File: src/rtl/inst_fetch_unit.sv
// inst_fetch_unit: fetch stage feeding a 2-entry {pc, inst} queue to decode.
// Word-addressed PC, redirect with flush, stops on the all-zero halt word.
module inst_fetch_unit #(
  parameter logic [31:0] RESET_PC = 32'h0
) (
  input  logic        clk,
  input  logic        rst,
  output logic [31:0] InstAdd,
  input  logic [31:0] MemInstOut,
  input  logic        RedirectEn,
  input  logic [31:0] RedirectPC,
  output logic        InstValid,
  output logic [31:0] InstOut,
  output logic [31:0] InstPC,
  input  logic        InstReady,
  output logic        Halted
);

  logic [31:0] r_pc;
  logic        r_stop;
  logic [1:0]  r_count;
  logic [31:0] r_q_pc   [0:1];
  logic [31:0] r_q_inst [0:1];

  logic        w_deq;
  logic        w_fetch;
  logic        w_halt_word;
  logic [1:0]  w_tail;

  assign w_deq       = (r_count != 2'd0) && InstReady;
  assign w_fetch     = !r_stop && !RedirectEn &&
                       ((r_count != 2'd2) || w_deq);
  assign w_halt_word = (MemInstOut == 32'h0);
  // Slot the new entry lands in, after any dequeue this cycle
  assign w_tail      = r_count - {1'b0, w_deq};

  // PC advance and stop flag; a halt word freezes the PC on its own address
  always_ff @(posedge clk or posedge rst) begin
    if (rst) begin
      r_pc   <= RESET_PC;
      r_stop <= 1'b0;
    end else if (RedirectEn) begin
      r_pc   <= RedirectPC;
      r_stop <= 1'b0;
    end else if (w_fetch) begin
      if (w_halt_word) begin
        r_stop <= 1'b1;
      end else begin
        r_pc <= r_pc + 32'd1;
      end
    end
  end

  // Occupancy: redirect flushes, otherwise -deq +fetch
  always_ff @(posedge clk or posedge rst) begin
    if (rst) begin
      r_count <= 2'd0;
    end else if (RedirectEn) begin
      r_count <= 2'd0;
    end else begin
      r_count <= w_tail + {1'b0, w_fetch};
    end
  end

  // Queue storage: head lives in slot 0, slot 1 shifts down on dequeue
  always_ff @(posedge clk or posedge rst) begin
    if (rst) begin
      r_q_pc[0]   <= 32'h0;
      r_q_pc[1]   <= 32'h0;
      r_q_inst[0] <= 32'h0;
      r_q_inst[1] <= 32'h0;
    end else if (!RedirectEn) begin
      if (w_deq) begin
        r_q_pc[0]   <= r_q_pc[1];
        r_q_inst[0] <= r_q_inst[1];
      end
      if (w_fetch) begin
        if (w_tail == 2'd0) begin
          r_q_pc[0]   <= r_pc;
          r_q_inst[0] <= MemInstOut;
        end else begin
          r_q_pc[1]   <= r_pc;
          r_q_inst[1] <= MemInstOut;
        end
      end
    end
  end

  assign InstAdd   = r_pc;
  assign InstValid = (r_count != 2'd0);
  assign InstOut   = InstValid ? r_q_inst[0] : 32'h0;
  assign InstPC    = InstValid ? r_q_pc[0] : 32'h0;
  assign Halted    = r_stop && (r_count == 2'd0);

endmodule

File: config.mk
export PLATFORM = ihp-sg13g2
export DESIGN_NAME = inst_fetch_unit
export DESIGN_NICKNAME = d
export VERILOG_FILES = /design/src/rtl/inst_fetch_unit.sv
export SDC_FILE = /design/constraint.sdc
export NUM_CORES = 1
export LEC_CHECK = 0
export BUFFER_PORTS_ARGS = -buffer_cell sg13g2_buf_2
export CORE_MARGIN = 25
export CORE_UTILIZATION = 35
export CTS_CLUSTER_SIZE = 7
export DETAILED_ROUTE_END_ITERATION = 8
export GPL_TIMING_DRIVEN = 0
export SLEW_MARGIN = 5
export SYNTH_ARGS = -nofsm -noshare
export SYNTH_HDL_FRONTEND = slang
export SYNTH_SLANG_ARGS = --single-unit
File: constraint.sdc
create_clock -name clk -period 4.5 [get_ports clk]
set_clock_uncertainty 0.05 [all_clocks]
set_input_delay 0.225 -clock clk [delete_from_list [all_inputs] [get_ports clk]]
set_output_delay 0.225 -clock clk [all_outputs]
set_load 0.005 [all_outputs]
; Yosys cells after proc, flatten, opt, wreduce, memory -nomap -nowiden
; Cells that the tools add are included.
[word_totals]
in_bits = 68
wordCells = 47
out_inout_bits = 98
ff_bits = 163
[classes]
reduce_logical = 16
n_mux = 17
addsub = 3
n_eq_ne = 2
bitwise = 2
[op_table]
columns = op, n
row1 = 2-to-1 mux 32 bit, 11
row2 = 2-to-1 mux 64 bit, 2
row3 = adder 32 x 1 -> 32 bit (second input constant), 1
row4 = zero test 32 bit, 1
row5 = nonzero test 2 bit, 3
row6 = logical AND 1 bit, 4
row7 = zero test 2 bit, 2
row8 = != test 2 bit (second input constant), 2
row9 = AND reduction 2 bit, 2
row10 = 2-to-1 mux 1 bit, 3
row11 = AND reduction 3 bit, 1
row12 = adder 2 x 1 -> 2 bit, 1
row13 = zero test 1 bit, 2
row14 = 2-to-1 mux 2 bit, 1
row15 = inverter 1 bit, 2
row16 = subtractor 2 x 1 -> 2 bit, 1
row17 = logical OR 1 bit, 1

; Depth between registers and ports, before layout
; Gate-level depths: netlist (run 1).
[depth]
depth_word = 6
ltp_mapped = 9
mapped_depth_nobuf = 5

; Least setup slack after synthesis (run 1)
; No wires, ideal clock.
[synth_path]
path_kind = register to register
start = register r_pc[2], in the netlist InstAdd[2]
end = register r_pc[30], in the netlist InstAdd[30]
setup_time_ns = 0.127
required_ns = 4.323
period_less_slack_ns = 1.340
slack_ns = 3.160
n_path_buf = 4
path_stages_with_launch = 10
t_arrival_ns = 1.163
path_cell_list = dfrbpq_1 -> buf_8 -> and4_1 -> buf_8 -> and4_1 -> buf_8 -> buf_16 -> nand4_1 -> o21ai_1 -> nand3_1
[synth_via]
elab_chain_len = 4
[synth_rtl]
columns = element, line
row1 = from (decl), 19  ; logic [31:0] r_pc;
row2 = from (signal assigned), 43  ; r_pc <= RedirectPC;
row3 = from (signal assigned), 49  ; r_pc <= r_pc + 32'd1;
row4 = adder 32 x 1 -> 32 bit, 49
row5 = 2-to-1 mux 32 bit, 46  ; if (w_halt_word) begin
row6 = 2-to-1 mux 32 bit, 45  ; end else if (w_fetch) begin
row7 = 2-to-1 mux 32 bit, 42  ; end else if (RedirectEn) begin
; No other way between the ends. The select of a mux whose other input is x is not followed.
; A chain may end at the register's enable or synchronous reset.

; Worst setup path after layout (run 1)
[layout_path]
start = register r_count[1]
end = output InstPC[19]
[layout_via]
elab_chain_len = 2
[layout_rtl]
columns = element, line
row1 = from (decl), 21  ; logic [1:0] r_count;
row2 = from (signal assigned), 61  ; r_count <= w_tail + {1'b0, w_fetch};
row3 = nonzero test 2 bit, 90  ; assign InstValid = (r_count != 2'd0);
row4 = 2-to-1 mux 32 bit, 92  ; assign InstPC = InstValid ? r_q_pc[0] : 32'h0;
row5 = to (decl), 14  ; output logic [31:0] InstPC,
; No other way between the ends.

==> results of run 1 <==
-- worst reg2reg max path, stage delays in order (launching register included) --
cell and delay [ps]:
dfrbpq_1 170, buf_2 80, buf_1 160, or2_1 140, buf_1 90, nor3_1 110, buf_2 130, buf_1 240
buf_2 190, buf_1 270, nand2_1 130, o21ai_1 70, a21oi_1 80
-- power breakdown --
| group | switching (mW) | internal, mW |
|---|---|---|
| combinational | 0.348 | 0.371 |
| clock | 0.501 | 1.06 |
| sequential | 0.129 | 2.40 |
-- layout make-up --
class                           instances  area, µm²  share of cell area
Clock buffer                           49       1500              0.0761
Inverter                               16       87.1             0.00441
Sequential cell                       163       7990               0.404
Buffer                                 82        842              0.0426
Timing Repair Buffer                  296       2800               0.142
Multi-Input combinational cell        653       6530               0.330
Clock inverter                          3       16.3            0.000826
-- state kept, by name, summed over array words and instances (netlist names) --
register,count
r_count,2
InstAdd,32
r_stop,1
r_q_pc,64
r_q_inst,64
-- logic make-up (layout without fill, tap and decap cells) --
logic type      after synthesis  after routing  share of synthesized area
mux                          59             59                     0.0693
simple gates                391            391                      0.229
flops                       163            163                      0.517
xor+xnor                      3              3                    0.00282
buf+inv                      98            446                     0.0602
compound gates              200            200                      0.122
-- per-stage QoR --
stage / power, mW / setup TNS [ps] / util / worst slack, ps / cells
detailed placement: 3.25 / 0 / 0.405 / 2270 / 1171
global placement: 3.22 / -1200 / 0.389 / -26.5 / 1078
finish: 4.81 / 0 / 0.454 / 2240 / 1262
CTS: 4.82 / 0 / 0.452 / 2150 / 1255
floorplan: 2.94 / 0 / - / 1240 / 914
global route: 4.99 / 0 / 0.454 / 1960 / 1262
-- path summary, 6_finish.rpt --
| path | depth (start not counted) | end |
|---|---|---|
| max in group asynchronous | 7 | r_q_inst[39] |
| max reg2reg | 12 | r_q_pc[41] |
| min in group asynchronous | 3 | r_q_pc[63] |
| min reg2reg | 2 | r_q_pc[19] |
| max | 10 | InstPC[19] |
| min | 3 | InstAdd[30] |
-- placed cells by master (no fill, tap or decap), types with 2 or more instances in the layout --
cell / count
inv_1: 19
nand3b_1: 4
a21oi_1: 80
dfrbpq_1: 163
or2_1: 3
nor4_2: 2
nor2_1: 82
nand2b_1: 61
a21o_1: 3
xnor2_1: 2
buf_2: 204
or3_1: 6
nor2_2: 2
and2_1: 68
buf_4: 3
and4_1: 6
buf_8: 40
dlygate4sd3_1: 39
nor4_1: 9
o21ai_1: 100
buf_1: 124
nor2b_1: 18
nor3_1: 10
buf_16: 17
and3_1: 3
mux2_1: 59
or4_1: 10
nand4_1: 20
a22oi_1: 11
a221oi_1: 5
nand2_1: 50
nand3_1: 34
-- repair_timing --
action,in CTS,in global routing
gates resized for setup,0,0
hold buffers,32,7
endpoints found under the hold margin,32,7
setup buffers,0,0
-- layer usage --
layer,vias up,global-route usage,share of wire
Metal2,3734,0.208,0.51
Metal5,-,0,0.00056
Metal1,3976,-,-
Metal4,4,0.00151,0.035
Metal3,219,0.132,0.45
==> impl_results.md, run 1 <==
* Outcome: finished with violations
* Failing checks: fanout limit
* Die width at 260 µm
* Netlist cell types at 36
* Row Count at 55
* Root Driver: buf_8
* Setup violations, final at 0
* Synthesized Nets at 982
* Number of I/O port buffers at 164
* Metal4 routed WL at 1530 µm
* Fill count at 2,594
* MaxCap Viol Count at 0
* Max incr delay on CP at 250 ps
* Post-Syn Area at 15,400 µm²
* Top-area cell type share of the netlist area at 0.517
* CTS Sinks at 163
* DR DRC count at 0
* Routed length on Metal3 at 19,400 µm
* IO Pins at 166
* Mean Syn Cell Area at 16.9 µm²
* Final instance area at 19,800 µm²
* CP Data Required Time at 4220 ps
* Flop and latch count out of synthesis at 163
* Class of the worst hold path: in2reg
* CP Launch Point: r_count[1]
* DR WL/cell at 34.1 µm
* Post-Route WL at 43,100 µm
* VDD IR max at 0.00334 V
* Vias in the first global route at 8,158
* Fin nets at 1,329
* Kind of critical path: reg2out
* Least-Margin Pin Slew at 380 ps
* Pre-Repair DR Iteration Count at 4
* CTS buffer count at 49
* GPL Wtd Cong at 0.517
* Critical Path End Type: primary output
* Deepest clock path buffer count at 3
* RSZ-0062 raised after global routing: no
* Final period util at 0.503
* GRT Util Overall at 0.0832
* PD cells at 243 nW/µm²
* Synth Instances at 914
* Placed Area at 17,600 µm²
* Cell with the most instances after synthesis: dfrbpq_1
* Crit path DAT at 1990 ps
* Sequential fraction of the synthesis area at 0.517
* Initial Util at 0.355
* CP most frequent cell: buf_1
* Critical path's slowest cell: buf_1
* CTS tree: done
* CP Buf/Inv Count at 8
* H-tree depth at 5
* Core ar. at 43,500 µm²
* Yosys top cell by area: dfrbpq_1
* Worst-path maximum fanout at 8
* Final Critical Period at 2260 ps
* Grt ovf at 0
* Clock-pin transition on the worst setup and hold timing paths at 30 ps
* Post-detail-place hpwl at 34,000 µm
* Worst slew margin at 0.848
* Pleak at 1620 nW
* Synth Flop Type: dfrbpq_1
* Initial drt markers at 539
* Max-slew violations at 0
* Post-route ant nets at 0
* Antenna cells at 0
* Reg2reg setup slack at 2480 ps
* Crit-path cells: buf_2, buf_1, or2_1, buf_1, buf_1, buf_1, buf_1, buf_1, and2_1, buf_2
* Worst hold slack at 17.8 ps
* Vias per cell at 6.29
* Share of layout cells above drive strength 1 at 0.216
* Final number of hold-violating endpoints at 0
* Crit path max-delay family: buffers and inverters
* Synth top cells by count: 163 x dfrbpq_1, 100 x o21ai_1, 82 x nor2_1, 80 x a21oi_1, 68 x and2_1
* Yosys warns at 1
* Die height at 260 µm
* Hold_sp: RedirectPC[30]
* Worst-skew pair later-pin latency at 370 ps
* Tapcell Cnt at 0
* Fmax achieved at 442 MHz
* DIE AREA at 67,600 µm²
* Synth top area cells: dfrbpq_1 52%, mux2_1 6.9%, o21ai_1 5.9%
* Metal2 wire length at 22,200 µm
* Area growth, synth to finish at 28.0%
* Maximum number of pins on one net before global-route repair at 17
* Worst R2R Start: r_stop
* Initial antenna violation count at 0
* Pins over their fanout limit at 1
* First-pass GRT wire length at 63,600 µm
* Total number of vias at 7,933
* Startpoint class of the critical path: flop
Power figures use the tool's default switching activity.
==> inputs of run 2 (changes only) <==
==> constraint.sdc (replaced) <==
create_clock -name clk -period 2.26 [get_ports clk]
set_clock_uncertainty 0.05 [all_clocks]
set_input_delay 0.113 -clock clk [delete_from_list [all_inputs] [get_ports clk]]
set_output_delay 0.113 -clock clk [all_outputs]
set_load 0.005 [all_outputs]
==> impl_results.md, run 2 (same netlist as run 1, synthesis figures left out) <==
* Outcome: finished with violations
* Failing checks: fanout limit
* DIE AREA at 67,600 µm²
* Hold Crit Depth at 5
* Maximum number of pins on one net before global-route repair at 17
* Deepest clock path buffer count at 3
* Vias per cell at 6.25
* Pins over their fanout limit at 1
* Hold_sp: RedirectEn
* PD cells at 475 nW/µm²
* Number of I/O port buffers at 164
* GRT Util Overall at 0.0835
* Pleak at 1610 nW
* CTS tree: done
* Least-Margin Pin Slew at 365 ps
* Initial drt markers at 512
* Hold path endpoint: InstAdd[25]
* Initial Util at 0.355
* MaxCap Viol Count at 0
* Core ar. at 43,500 µm²
* Placed Area at 17,600 µm²
* Fin nets at 1,356
* CTS buffer count at 49
* Grt ovf at 0
* Antenna cells at 0
* Initial antenna violation count at 0
* VDD IR max at 0.00506 V
* Pre-Repair DR Iteration Count at 5
* Worst hold slack at 76.9 ps
* Row Count at 55
* Area growth, synth to finish at 30.9%
* Total power draw at 9.60 mW
* Die width at 260 µm
* Worst-path maximum fanout at 8
* Class of the worst hold path: in2reg
* Crit path DAT at 2290 ps
* Total number of vias at 8,062
* DR WL/cell at 33.4 µm
* Worst r2r path cells at 12
* Die height at 260 µm
* Kind of critical path: in2reg
* CTS Sinks at 163
* Startpoint class of the critical path: primary input
* Worst R2R Start: r_stop
* Post-Route WL at 43,100 µm
* Final core occ at 0.465
* Final instance area at 20,200 µm²
* Critical Path End Type: flop
* Final period util at 0.930
* Final number of hold-violating endpoints at 0
* Vias in the first global route at 8,399
* Tapcell Cnt at 0
* IO Pins at 166
* Max-slew violations at 0
* Clock-pin transition on the worst setup and hold timing paths at 30 ps
* Setup violations, final at 0
* Fill count at 2,548
* DR DRC count at 0
* Most frequent cells in the layout: 205 x buf_2, 163 x dfrbpq_1, 122 x buf_1
* H-tree depth at 5
* Final Critical Period at 2100 ps
* Reg2reg setup slack at 320 ps
* FF-to-FF End: r_q_pc[57]
* Share of layout cells above drive strength 1 at 0.213
* Setup TNS at 0 ps
* GPL Wtd Cong at 0.505
* Root Driver: buf_8
* Worst slew margin at 0.855
* RSZ-0062 raised after global routing: no
* First-pass GRT wire length at 63,800 µm
* Post-route ant nets at 0
* Most common cell after layout, fill and taps aside: buf_2
* CP Data Required Time at 2450 ps
* Worst-skew pair later-pin latency at 380 ps
* Post-detail-place hpwl at 33,900 µm
* Fmax achieved at 476 MHz
* Postcts setup bufs at 0
run 2: cell types whose count changed in the layout (fill, tap and decap cells not counted):
cell / change
buf_1: -2
buf_2: +1
buf_4: +1
dlygate4sd3_1: +27
inv_1: -1
inv_2: +1
run 2: area by class of cell:
cell class	instances	area [µm²]	area share
Clock inverter	3	16.3	0.000808
Inverter	16	88.9	0.00440
Buffer	82	842	0.0416
Sequential cell	163	7990	0.395
Clock buffer	49	1500	0.0744
Timing Repair Buffer	323	3250	0.161
Multi-Input combinational cell	653	6530	0.323
run 2: power breakdown:
| group | total, mW | internal [mW] | switching, mW |
|---|---|---|---|
| combinational | 1.46 | 0.766 | 0.694 |
| sequential | 5.03 | 4.78 | 0.256 |
| clock | 3.10 | 2.10 | 0.999 |
run 2: critical path, cell delays in order:
cell           delay (ps)
dlygate4sd3_1         360
buf_2                  90
nor4_1                270
nand4_1               400
nor2_1                130
buf_4                 130
buf_1                 200
buf_4                 170
buf_1                 230
o21ai_1               120
a21oi_1                70
run 2: timing repair:
action	in CTS	in global routing
hold buffers	64	2
hold endpoints to repair	96	3
setup endpoints to repair	0	16
resized for setup	0	3
run 2: per-stage QoR:
| stage | cells | setup slack [ps] |
|---|---|---|
| finish | 1289 | 158 |
| global route | 1289 | 20.8 |
| CTS | 1287 | 26.6 |
| detailed placement | 1171 | 182 |
| global placement | 1078 | -269 |
| floorplan | 914 | 476 |
run 2: routing by layer:
layer	track usage	wire length, µm
Metal2	0.203	22300
Metal3	0.133	19200
Metal4	0.00555	1490
Metal5	0	47
run 2: worst max path at each step:
stage,startpoint,to,slack [ps]
3_3_place_gp,rst,r_q_inst[60],-270
3_5_place_dp,MemInstOut[19],InstAdd[7],180
4_1_cts,r_count[1],InstPC[21],30
5_1_grt,MemInstOut[18],InstAdd[22],20
2_1_floorplan,rst,InstAdd[0],480
6_report,MemInstOut[18],InstAdd[7],160
==> inputs of run 3 (changes only) <==
--- a/config.mk
+++ b/config.mk
@@ -6,11 +6,13 @@
 export NUM_CORES = 1
 export LEC_CHECK = 0
 export BUFFER_PORTS_ARGS = -buffer_cell sg13g2_buf_2
+export CAP_MARGIN = 0
 export CORE_MARGIN = 25
 export CORE_UTILIZATION = 35
 export CTS_CLUSTER_SIZE = 7
 export DETAILED_ROUTE_END_ITERATION = 8
 export GPL_TIMING_DRIVEN = 0
+export MAX_ROUTING_LAYER = Metal4
 export SLEW_MARGIN = 5
 export SYNTH_ARGS = -nofsm -noshare
 export SYNTH_HDL_FRONTEND = slang
==> impl_results.md, run 3 (same netlist as run 1, synthesis figures left out) <==
* CTS buffer count at 49
* Antenna cells at 0
* Max incr delay on CP at 400 ps
* Routed length on Metal3 at 19,300 µm
* Row Count at 55
* Least-Margin Pin Slew at 357 ps
* Pins over their fanout limit at 1
* Post-route ant nets at 0
* DR WL/cell at 33.5 µm
* Fmax achieved at 472 MHz
* Dpl ws at 182 ps
* Number of I/O port buffers at 164
* Most frequent cells in the layout: 205 x buf_2, 163 x dfrbpq_1, 122 x buf_1
* Total number of vias at 8,000
* Pleak at 1610 nW
* Critical Path End Type: flop
* Worst hold slack at 54.7 ps
* First-pass GRT wire length at 63,900 µm
* GPL Wtd Cong at 0.624
* DR DRC count at 0
* Clock-pin transition on the worst setup and hold timing paths at 30 ps
* Final period util at 0.938
* H-tree depth at 5
* VDD IR max at 0.00508 V
* Worst slew margin at 0.858
* Startpoint class of the critical path: primary input
* Final Worst Setup Slack at 141 ps
* Most common cell after layout, fill and taps aside: buf_2
* Non-Filler Instances at 1,288
* CTS tree: done
* Failing checks: fanout limit
* CTS Sinks at 163
* Crit path DAT at 2310 ps
* Crit-path cells: dlygate4sd3_1, buf_2, nor4_1, nand4_1, nor2_1, buf_4, buf_1, buf_4, buf_1, o21ai_1, a21oi_1
* Core ar. at 43,500 µm²
* Setup violations, final at 0
* Final number of hold-violating endpoints at 0
* Fin nets at 1,355
* Final core occ at 0.464
* Pre-Repair DR Iteration Count at 5
* Max-slew violations at 0
* GRT Util Overall at 0.115
* Post-detail-place hpwl at 33,900 µm
* Vias per cell at 6.21
* CP Data Required Time at 2450 ps
* Setup TNS at 0 ps
* Critical path's slowest cell: nand4_1
* Final Critical Period at 2120 ps
* Worst-skew pair later-pin latency at 380 ps
* PD cells at 475 nW/µm²
* IO Pins at 166
* Maximum number of pins on one net before global-route repair at 17
* Metal2 wire length at 22,200 µm
* Outcome: finished with violations
* Share of layout cells above drive strength 1 at 0.214
* Total power draw at 9.59 mW
* Initial antenna violation count at 0
* Die width at 260 µm
* Final instance area at 20,200 µm²
* Metal4 routed WL at 1550 µm
* Die height at 260 µm
* Worst-path maximum fanout at 8
* Area growth, synth to finish at 30.8%
* Initial drt markers at 469
* Kind of critical path: in2reg
* DIE AREA at 67,600 µm²
* Class of the worst hold path: in2async
* Grt ovf at 0
* MaxCap Viol Count at 0
* Reg2reg setup slack at 320 ps
* RSZ-0062 raised after global routing: no
* Initial Util at 0.355
* Post-Route WL at 43,100 µm
* Dpl cells at 1,171
* Vias in the first global route at 8,463
* Tapcell Cnt at 0
* Deepest clock path buffer count at 3
* Placed Area at 17,600 µm²
* Root Driver: buf_8
==> run 3: what timing repair did <==
item,CTS,global route
endpoints found under the hold margin,96,2
hold buffers,64,1
gates resized for setup,0,3
endpoints found under the setup margin,0,16
setup buffers,0,0
==> run 3: per-layer routing <==
metal   up-vias  track usage  share of wire
Metal2     3762        0.202           0.52
Metal4        0      0.00561          0.036
Metal1     4031            -              -
Metal5        -            -              0
Metal3      207        0.133           0.45
==> run 3: worst paths after layout <==
| check | from | depth (start not counted) | to |
|---|---|---|---|
| setup / recovery | MemInstOut[18] | 11 | InstAdd[7] |
| max in group asynchronous | rst | 6 | r_q_pc[28] |
| min in group clk | RedirectEn | 5 | InstAdd[25] |
| hold reg to reg | r_q_pc[3] | 2 | r_q_pc[3] |
| hold / removal | rst | 3 | r_q_pc[63] |
| setup reg to reg | r_stop | 12 | r_q_pc[57] |
==> run 3: critical path: cells and delay by family <==
kind,cells,cell delay (ps)
AOI/OAI and AO/OA,2,190
buffers and inverters,6,1190
and+or+nand+nor,3,820
==> run 3: final cells by class <==
class / count / area, µm²
multi-input cells: 653 / 6530
inverters: 16 / 88.9
flip-flops and latches: 163 / 7990
plain buffers: 82 / 842
repair buffers: 322 / 3230
fillers: 2549 / 23300
clock buffers: 49 / 1500
clock inverters: 3 / 16.3
==> run 3: power by group <==
group / internal, mW / switching (mW) / total [mW]
Sequential: 4.78 / 0.257 / 5.04
Clock: 2.10 / 0.992 / 3.10
Combinational: 0.765 / 0.692 / 1.46
